`src/rtl/wb_pkg.sv`:
```
// Shared types and default widths for the write-back source selector.
package wb_pkg;

  localparam int WB_WIDTH  = 16;
  localparam int WB_ADDR_W = 4;

  typedef enum logic [1:0] {
    WB_SRC0 = 2'b00,
    WB_SRC1 = 2'b01,
    WB_SRC2 = 2'b10,
    WB_SRC3 = 2'b11
  } wb_sel_e;

endpackage : wb_pkg

```
`src/rtl/writeback_mux_mux4.sv`:
```
// Parameterised 4:1 combinational mux; an unknown select yields all-X in simulation.
module mux4
  import wb_pkg::*;
#(
  parameter int WIDTH = WB_WIDTH
) (
  input  logic [WIDTH-1:0] data0,
  input  logic [WIDTH-1:0] data1,
  input  logic [WIDTH-1:0] data2,
  input  logic [WIDTH-1:0] data3,
  input  wb_sel_e          sel,
  output logic [WIDTH-1:0] result
);

  always_comb begin
    // NOTE: combinational logic uses blocking '=' and assigns result on every
    // path (the default arm included) so no latch is inferred.
    case (sel)
      WB_SRC0: result = data0;
      WB_SRC1: result = data1;
      WB_SRC2: result = data2;
      WB_SRC3: result = data3;
      default: result = 'x;  // X/Z select: don't-care for synthesis
    endcase
  end

endmodule : mux4

```
`src/rtl/writeback_mux.sv`:
```
// Write-back source selector: combinational result plus a one-cycle registered
// copy with destination address and write enable for the register-file port.
module writeback_mux
  import wb_pkg::*;
#(
  parameter int WIDTH  = WB_WIDTH,
  parameter int ADDR_W = WB_ADDR_W
) (
  input  logic              clk,
  input  logic              rst,
  input  logic [WIDTH-1:0]  data0,
  input  logic [WIDTH-1:0]  data1,
  input  logic [WIDTH-1:0]  data2,
  input  logic [WIDTH-1:0]  data3,
  input  logic [1:0]        select,
  input  logic              wb_en,
  input  logic [ADDR_W-1:0] wb_addr,
  output logic [WIDTH-1:0]  result,
  output logic [WIDTH-1:0]  wb_data_q,
  output logic [ADDR_W-1:0] wb_addr_q,
  output logic              wb_we_q
);

  mux4 #(
    .WIDTH (WIDTH)
  ) u_mux4 (
    .data0  (data0),
    .data1  (data1),
    .data2  (data2),
    .data3  (data3),
    .sel    (wb_sel_e'(select)),
    .result (result)
  );

  // Write enable follows wb_en every cycle; data and address only load on a request.
  always_ff @(posedge clk or posedge rst) begin
    // NOTE: sequential state uses non-blocking '<=' so every register samples
    // pre-edge values regardless of statement order.
    if (rst) begin
      wb_we_q   <= 1'b0;
      wb_data_q <= '0;
      wb_addr_q <= '0;
    end else begin
      wb_we_q <= wb_en;
      if (wb_en) begin
        wb_data_q <= result;
        wb_addr_q <= wb_addr;
      end
    end
  end

endmodule : writeback_mux

```
`config.mk`:
```
export PLATFORM = ihp-sg13g2
export DESIGN_NAME = writeback_mux
export DESIGN_NICKNAME = d
export VERILOG_FILES = /design/src/rtl/wb_pkg.sv /design/src/rtl/writeback_mux_mux4.sv /design/src/rtl/writeback_mux.sv
export SDC_FILE = /design/constraint.sdc
export NUM_CORES = 1
export LEC_CHECK = 0
export BUFFER_PORTS_ARGS = -buffer_cell sg13g2_buf_2
export CAP_MARGIN = 20
export CORE_MARGIN = 18
export CORE_UTILIZATION = 37
export DETAILED_ROUTE_END_ITERATION = 6
export PLACE_DENSITY = 0.82
export SLEW_MARGIN = 25
export SYNTH_ARGS = -nofsm -noshare
export SYNTH_HDL_FRONTEND = slang
export SYNTH_HIERARCHICAL = 1
export SYNTH_SLANG_ARGS = --single-unit
```
`constraint.sdc`:
```
create_clock -name clk -period 0.8 [get_ports clk]
set_clock_uncertainty 0.05 [all_clocks]
set_input_delay 0.08 -clock clk [delete_from_list [all_inputs] [get_ports clk]]
set_output_delay 0.08 -clock clk [all_outputs]
set_load 0.005 [all_outputs]
```
==> results of run 1 <==
[synth_stat cells (all sizes together)]
master,count
inv,1
mux2,20
buf,6
dfrbpq,21
mux4,16
[flip-flops by register name, summed over array words and instances, names as in the netlist]
name and cells:
wb_we_q 1, wb_addr_q 4, wb_data_q 16
[final cells by class]
class,count,area [µm²]
Clock buffer,5,72.6
Clock inverter,3,16.3
Fill cell,312,2500
Inverter,1,5.44
Multi-Input combinational cell,36,973
Sequential cell,21,1030
Timing Repair Buffer,121,1210
[per-layer routing]
metal   up-vias  track usage [%]
Metal2      390             17.5
Metal4        0                0
Metal5        -                0
Metal1      539                -
Metal3       11             9.09
[timing repair]
item,CTS,global route
setup endpoints to repair,2,0
setup buffers,0,0
gates resized for setup,2,0
[power by group]
part           switching (mW)  internal [mW]  total (mW)
sequential             0.0440           1.56        1.61
clock                   0.220          0.241       0.461
combinational           0.196          0.401       0.597
[worst min-delay path by stage]
stage	startpoint	end	slack, ps
after CTS	wb_en	wb_we_q	7
after detailed placement	wb_en	wb_we_q	200
after global placement	wb_en	wb_we_q	200
after global routing	wb_en	wb_we_q	6
final	wb_en	wb_we_q	10
after floorplan	wb_en	wb_we_q	60
[cells by family after synthesis]
logic type,Yosys count,synth area share [%]
buf+inv,7,9.74
flops,21,46.4
mux,36,43.9
[layout by cell type, fill, tap and decap left out, drive strengths merged]
cell	instances
dfrbpq	21
mux2	20
mux4	16
inv	4
buf	126
[through the flow]
stage               TNS (ps)  instances  utilization (%)  hold WS (ps)  worst slack (ps)
floorplan                  0         64                -          62.2              62.2
global placement        -624        179             55.1           203             -55.1
detailed placement      -782        179             55.1           205             -66.4
CTS                        0        187             56.9          7.25              27.9
global route               0        187             56.9          6.50             0.285
finish                     0        187             56.9          13.5              35.3
==> impl_metrics.tcl, run 1 <==
set metrics [dict create \
    yosys_warnings 4 \
    ioPinCount 110 \
    p_leak_nw 183 \
    worst_path_most_repeated_cell "buf_4" \
    crit_end "result[1]" \
    drive_above_1_share_pct 65.8 \
    place_congestion 0.587 \
    layout.nets 259 \
    status "finished, final reports clean" \
    grt_pass1_wl_um 8390 \
    grt_max_degree 9 \
    via_count 940 \
    rsz0062_at_grt "no" \
    postSynthCellCount 64 \
    ctsHoldBuffers 0 \
    insertedDiodeCount 0 \
    clockBufferDepth 2 \
    n_tap_cell 0 \
    synth_area_mm2 0.00222 \
    ir_drop_mv 3.34 \
    grt-ovfl-total 0 \
    min_path_cells 1 \
    fin_area_mm2 0.00331 \
    htreeDepth 2 \
    dr_wl_metal4_um 79 \
    wire_per_inst_um 32.4 \
    row_count 20 \
    cts_root_buf "buf_4" \
    die_h_um 113 \
    worstPathRequired_ps 670 \
    path_class "in2out" \
    cp.depth 4 \
    synth_nets 137 \
    cap_violations 0 \
    first_pass_iters 4 \
    via_per_inst 5.03 \
    hp-class "in2reg" \
    crit_path_max_incr_delay_ps 240 \
    fmax_ghz 1.31 \
    path_cells "buf_4, buf_4, mux4_1, buf_2" \
    start_util_pct 38.2 \
    fin_crit_ps 765 \
    wl_metal2_um 3570 \
    route.detailed.drc 0 \
    routed_wl_um 6070 \
    dieArea_mm2 0.0129 \
    cts.sinks 21 \
    synthDominantCellAreaShare_pct 46.4 \
    r2r_end "wb_data_q[6]" \
    power_mw 2.66 \
    syn_area_per_cell_um2 34.6 \
    port_buffers 109 \
    area_growth_pct 49.1 \
    synth_top_cell_by_area "dfrbpq_1" \
    worst_pin_slew_ps 207 \
    drv_fanout 0 \
    cp.arrival_ps 630 \
    worst-path-buf-inv 3 \
    yosys-top-cells-area "dfrbpq_1, mux4_1, mux2_1, buf_16, buf_4" \
    cts_tree "built" \
    period_share_pct 95.6 \
    drv_slew 0 \
    crit_fanout 5 \
    clk_pin_slew_worst_paths_ps 40 \
    wl_metal3_um 2420 \
    ys_ff_latch 21 \
    finalHoldViolCount 0 \
    clock_latency_ps 190 \
    top_layer_used "Metal4" \
    power_density_mw_per_mm2 806 \
    grt.total_usage_pct 6.39 \
    seq_area_frac_synth_pct 46.4 \
    startpoint "select[0]" \
    dp_hpwl_um 5420 \
    r2r-start "wb_data_q[6]" \
    reg2reg_depth 1 \
    max_slew_margin_pct 91.7 \
    synth_cell_types 6 \
    start_kind "primary input" \
    core-area_mm2 0.00581 \
    reg2reg_slack_ps 330 \
    critical_path.slowest_cell "mux4_1" \
    place_area_mm2 0.00320 \
    drt_iter0_markers 38 \
    grt_pass1_vias 1021 \
    antenna_left 0 \
    cts_buffers 5 \
    antenna_found_initial 0 \
    critPathTopFamily "buffers and inverters" \
    finalSetupViolations 0 \
    die_x_um 113 \
    end_kind "output port" \
]
No activity file was read; power rests on OpenSTA's default activity.
==> inputs of run 2 (changes only) <==
Settings changed: CORE_UTILIZATION 37 to 41, PLACE_DENSITY 0.82 to 0.84, SYNTH_HIERARCHICAL 1 to not set.
==> impl_metrics.tcl, run 2 <==
set metrics [dict create \
    critical_path.slowest_cell "mux2_1" \
    finalHoldViolCount 0 \
    clk_pin_slew_worst_paths_ps 40 \
    antenna_found_initial 0 \
    drt_iter0_markers 35 \
    dp_hpwl_um 6430 \
    fin_crit_ps 775 \
    yosys-top-cells-area "dfrbpq_1, mux2_1, mux2_2, buf_16, a22oi_1" \
    final_common_cell "buf_2" \
    fmax_ghz 1.29 \
    synth_nets 208 \
    multi_input_area_mm2 0.00131 \
    p_leak_nw 197 \
    cts_buffers 5 \
    cts_root_buf "buf_4" \
    dieArea_mm2 0.0139 \
    grt.total_usage_pct 7.35 \
    rsz0062_at_grt "yes" \
    ys.flop_type "dfrbpq_1" \
    die_h_um 118 \
    top_layer_used "Metal4" \
    path_class "in2out" \
    wire_per_inst_um 28.2 \
    first_pass_iters 4 \
    ys_ff_latch 21 \
    n_tap_cell 0 \
    path_cells "buf_8, buf_8, mux2_1, mux2_2, buf_2" \
    start_kind "primary input" \
    die_x_um 118 \
    max_slew_margin_pct 90.1 \
    worstPathRequired_ps 670 \
    fillers 352 \
    synth_top_cell_by_area "dfrbpq_1" \
    synth_cell_types 12 \
    seq_area_frac_synth_pct 37.4 \
    worst-path-buf-inv 3 \
    postSynthCellCount 135 \
    finalSetupViolations 0 \
    ioPinCount 110 \
    clockBufferDepth 2 \
    row_count 21 \
    antenna_left 0 \
    grt_max_degree 9 \
    clock_latency_ps 190 \
    status "finished, final reports clean" \
    end_kind "output port" \
    r2r-start "wb_data_q[5]" \
    ir_drop_mv 2.84 \
    power_density_mw_per_mm2 716 \
    cts_tree "built" \
    synth_area_mm2 0.00275 \
    cap_violations 0 \
    grt_pass1_vias 1540 \
    worst_pin_slew_ps 247 \
    fin_area_mm2 0.00384 \
    grt_pass1_wl_um 10800 \
    whs_ps 33.5 \
    routed_wl_um 7380 \
    yosys_warnings 1 \
    regArea_mm2 0.00103 \
    dr_wl_metal4_um 125 \
    htreeDepth 2 \
    cts.sinks 21 \
    wl_metal2_um 4480 \
    min_from "wb_addr[2]" \
    top_regs "wb_data_q x16, wb_addr_q x4, wb_we_q x1" \
    top_register "wb_data_q" \
    area_growth_pct 39.6 \
    critPathTopFamily "multiplexers" \
    crit_path_max_incr_delay_ps 170 \
    drive_above_1_share_pct 54.2 \
    port_buffers 109 \
    finish.utilization_pct 59.4 \
    syn_area_per_cell_um2 20.4 \
    place_congestion 0.579 \
    synthDominantCellAreaShare_pct 37.4 \
    core-area_mm2 0.00648 \
    period_share_pct 96.9 \
    via_per_inst 5.31 \
    hp-class "in2reg" \
    worst_path_most_repeated_cell "buf_8" \
    crit_fanout 8 \
    synthTopCellsByCount "mux2_1, dfrbpq_1, inv_1" \
    largest_register_ffs 16 \
    wl_metal3_um 2780 \
    place_area_mm2 0.00364 \
    layout.nets 334 \
    route.detailed.drc 0 \
    drv_slew 0 \
    final_cell_mix "buf_2, mux2_1, dfrbpq_1, inv_1" \
    startpoint "select[0]" \
    grt-ovfl-total 0 \
    synth_most_common_cell "mux2_1" \
    start_util_pct 42.5 \
    insertedDiodeCount 0 \
    via_count 1391 \
    drv_fanout 0 \
    cp.arrival_ps 650 \
]
==> run 2: area by class of cell <==
cell class	count	share of cell area (%)
Timing Repair Buffer	130	34.4
Multi-Input combinational cell	86	34.1
Sequential cell	21	26.8
Inverter	17	2.41
Clock buffer	5	1.89
Clock inverter	3	0.425
==> run 2: worst reg2reg max path, stage by stage, from the launching register on <==
cell	delay [ps]
dfrbpq_1	200
inv_1	40
o21ai_1	80
==> run 2: kinds of logic after synthesis <==
kind of cell | Yosys count | synth area share [%]
mux | 52 | 35.3
flops | 21 | 37.4
compound gates | 32 | 11.6
buf+inv | 28 | 15.0
simple gates | 2 | 0.791
==> run 2: final timing paths <==
kind                                 endpoint  slack (ps)  depth (start not counted)
worst max-delay path                result[5]          20                          5
max in group asynchronous       wb_data_q[13]         330                          3
min in group asynchronous             wb_we_q         250                          2
worst min-delay path             wb_addr_q[2]          30                          2
worst max register to register   wb_data_q[5]         310                          2
worst min register to register   wb_data_q[6]         240                          2
==> run 2: through the flow <==
step                      power [mW]  setup WS [ps]  TNS, ps  std cells
after CTS                       2.76           23.7        0        262
after global routing            2.89         -0.862   -0.862        262
after detailed placement        2.27          -85.6    -1710        254
after global placement          2.25          -66.1    -1400        254
after floorplan                 1.97            114        0        135
final                           2.75           24.8        0        262
==> run 2: repair_timing <==
action / CTS / global route
setup buffers: 0 / 0
gates resized for setup: 14 / 1
hold buffers: 0 / 0
setup endpoints to repair: 16 / 1
==> run 2: where the power goes <==
group	internal (mW)	switching, mW	total (mW)
sequential	1.55	0.0369	1.58
clock	0.241	0.228	0.470
combinational	0.431	0.271	0.702
==> run 2: routing by layer <==
| layer | track usage (%) | up-vias |
|---|---|---|
| Metal1 | - | 752 |
| Metal5 | 0 | - |
| Metal2 | 21.2 | 624 |
| Metal4 | 0 | 0 |
| Metal3 | 9.74 | 15 |
==> inputs of run 3 (changes only) <==
Settings changed: CELL_PAD_IN_SITES_DETAIL_PLACEMENT set to 1, CELL_PAD_IN_SITES_GLOBAL_PLACEMENT set to 1, CORE_UTILIZATION 41 to 31, SETUP_SLACK_MARGIN set to 0.1.
==> impl_metrics.tcl, run 3 (synthesis gave the netlist of run 2 again) <==
set metrics [dict create \
    status "finished, final reports clean" \
    n_tap_cell 0 \
    p_leak_nw 264 \
    grt_pass1_wl_um 12800 \
    final_cell_mix "buf_2, buf_1, mux2_1, dfrbpq_1, inv_1" \
    fillers 624 \
    cts_root_buf "buf_4" \
    critPathTopFamily "multiplexers" \
    min_from "wb_addr[0]" \
    cts.sinks 21 \
    multi_input_area_mm2 0.00131 \
    cp.depth 5 \
    antenna_found_initial 0 \
    area_growth_pct 53.4 \
    reg2reg_slack_ps 290 \
    cp.arrival_ps 630 \
    worst_pin_slew_ps 172 \
    ir_drop_mv 3.45 \
    die_x_um 130 \
    route.detailed.drc 0 \
    drv_fanout 0 \
    p_switching_uw 584 \
    dp_hpwl_um 7260 \
    r2r-start "wb_data_q[8]" \
    drive_above_1_share_pct 46.0 \
    period_share_pct 95.0 \
    worstPathRequired_ps 670 \
    start_util_pct 32.4 \
    via_count 1636 \
    final_common_cell "buf_2" \
    top_regs "wb_data_q x16, wb_addr_q x4, wb_we_q x1" \
    path_class "in2out" \
    via_per_inst 5.26 \
    largest_register_ffs 16 \
    power_density_mw_per_mm2 677 \
    drv_slew 0 \
    clk_pin_slew_worst_paths_ps 40 \
    grt_max_degree 9 \
    grt_pass1_vias 1716 \
    fin_crit_ps 760 \
    start_kind "primary input" \
    crit_path_max_incr_delay_ps 180 \
    p_int_mw 2.27 \
    max_slew_margin_pct 93.1 \
    grt-ovfl-total 0 \
    power_mw 2.86 \
    die_h_um 130 \
    swShare_pct 20.4 \
    htreeDepth 2 \
    reg2reg_depth 2 \
    worst-path-buf-inv 3 \
    cap_violations 0 \
    p_seq_share_pct 55.4 \
    rsz0062_at_grt "yes" \
    wire_per_inst_um 29.1 \
    first_pass_iters 4 \
    min_path_cells 2 \
    cts_tree "built" \
    row_count 24 \
    ioPinCount 110 \
    clock_power_share_pct 16.6 \
    dieArea_mm2 0.0170 \
    grt.total_usage_pct 6.86 \
    layout.nets 383 \
    clock_latency_ps 180 \
    core-area_mm2 0.00849 \
    routed_wl_um 9050 \
    hp-class "in2reg" \
    fmax_ghz 1.32 \
    r2r_end "wb_data_q[8]" \
    path_cells "buf_16, buf_8, mux2_1, mux2_2, buf_2" \
    clockBufferDepth 2 \
    cts_buffers 5 \
    finish.utilization_pct 49.7 \
    finalHoldViolCount 0 \
    hold_path_end "wb_addr_q[0]" \
    top_register "wb_data_q" \
    port_buffers 109 \
    insertedDiodeCount 0 \
    end_kind "output port" \
    antenna_left 0 \
    regArea_mm2 0.00103 \
    crit_fanout 8 \
    place_congestion 0.531 \
    drt_iter0_markers 103 \
    finalSetupViolations 0 \
    share_comb_of_total_power_pct 28.0 \
    critical_path.slowest_cell "mux2_1" \
]
## run 3: cell count changes in the layout (fill, tap and decap cells not counted), sizes merged
cell  change
buf      +49
## run 3: power by group through the flow
stage,clock network (mW),registers (mW),logic [mW]
6_report,0.474,1.58,0.801
5_1_grt,0.531,1.59,0.870
3_5_place_dp,0,1.60,0.688
4_1_cts,0.485,1.58,0.769
3_3_place_gp,0,1.59,0.670
2_1_floorplan,0,1.59,0.372
## run 3: worst max-delay path by stage
stage / from / to / slack [ps]
after floorplan: rst / wb_addr_q[0] / 110
after global placement: select[0] / result[6] / -80
after detailed placement: select[0] / wb_data_q[11] / -120
after CTS: select[0] / result[3] / 30
after global routing: select[0] / result[12] / 10
final: select[0] / result[12] / 40
## run 3: metrics by stage
step	instance area, µm²	instances	setup slack, ps	hold WS, ps	TNS, ps
2_1_floorplan	2750	135	114	62.2	0
3_3_place_gp	3670	260	-81.7	219	-1780
3_5_place_dp	3670	260	-117	225	-2200
4_1_cts	4100	294	34.6	30.9	0
5_1_grt	4220	311	12.6	21.3	0
6_report	4220	311	39.6	34.1	0
## run 3: layout make-up
class / count / share of cell area, %
clock buffer: 5 / 1.72
clock inverter: 3 / 0.387
inverter: 17 / 2.19
multi-input combinational: 86 / 31.1
sequential: 21 / 24.4
timing repair buffer: 179 / 40.3
## run 3: per-layer routing
| metal | part of all wire (%) | track usage (%) | vias up | wire (µm) |
|---|---|---|---|---|
| Metal1 | - | - | 850 | - |
| Metal2 | 62 | 20.1 | 760 | 5640 |
| Metal3 | 36 | 8.85 | 26 | 3220 |
| Metal4 | 2.1 | 0 | 0 | 188 |
| Metal5 | 0 | 0 | - | 0 |
## run 3: timing repair
item / in CTS / in global routing
hold buffers: 0 / 0
setup buffers: 26 / 17
endpoints found under the setup margin: 17 / 16
gates resized for setup: 13 / 1
cloned: 0 / 0
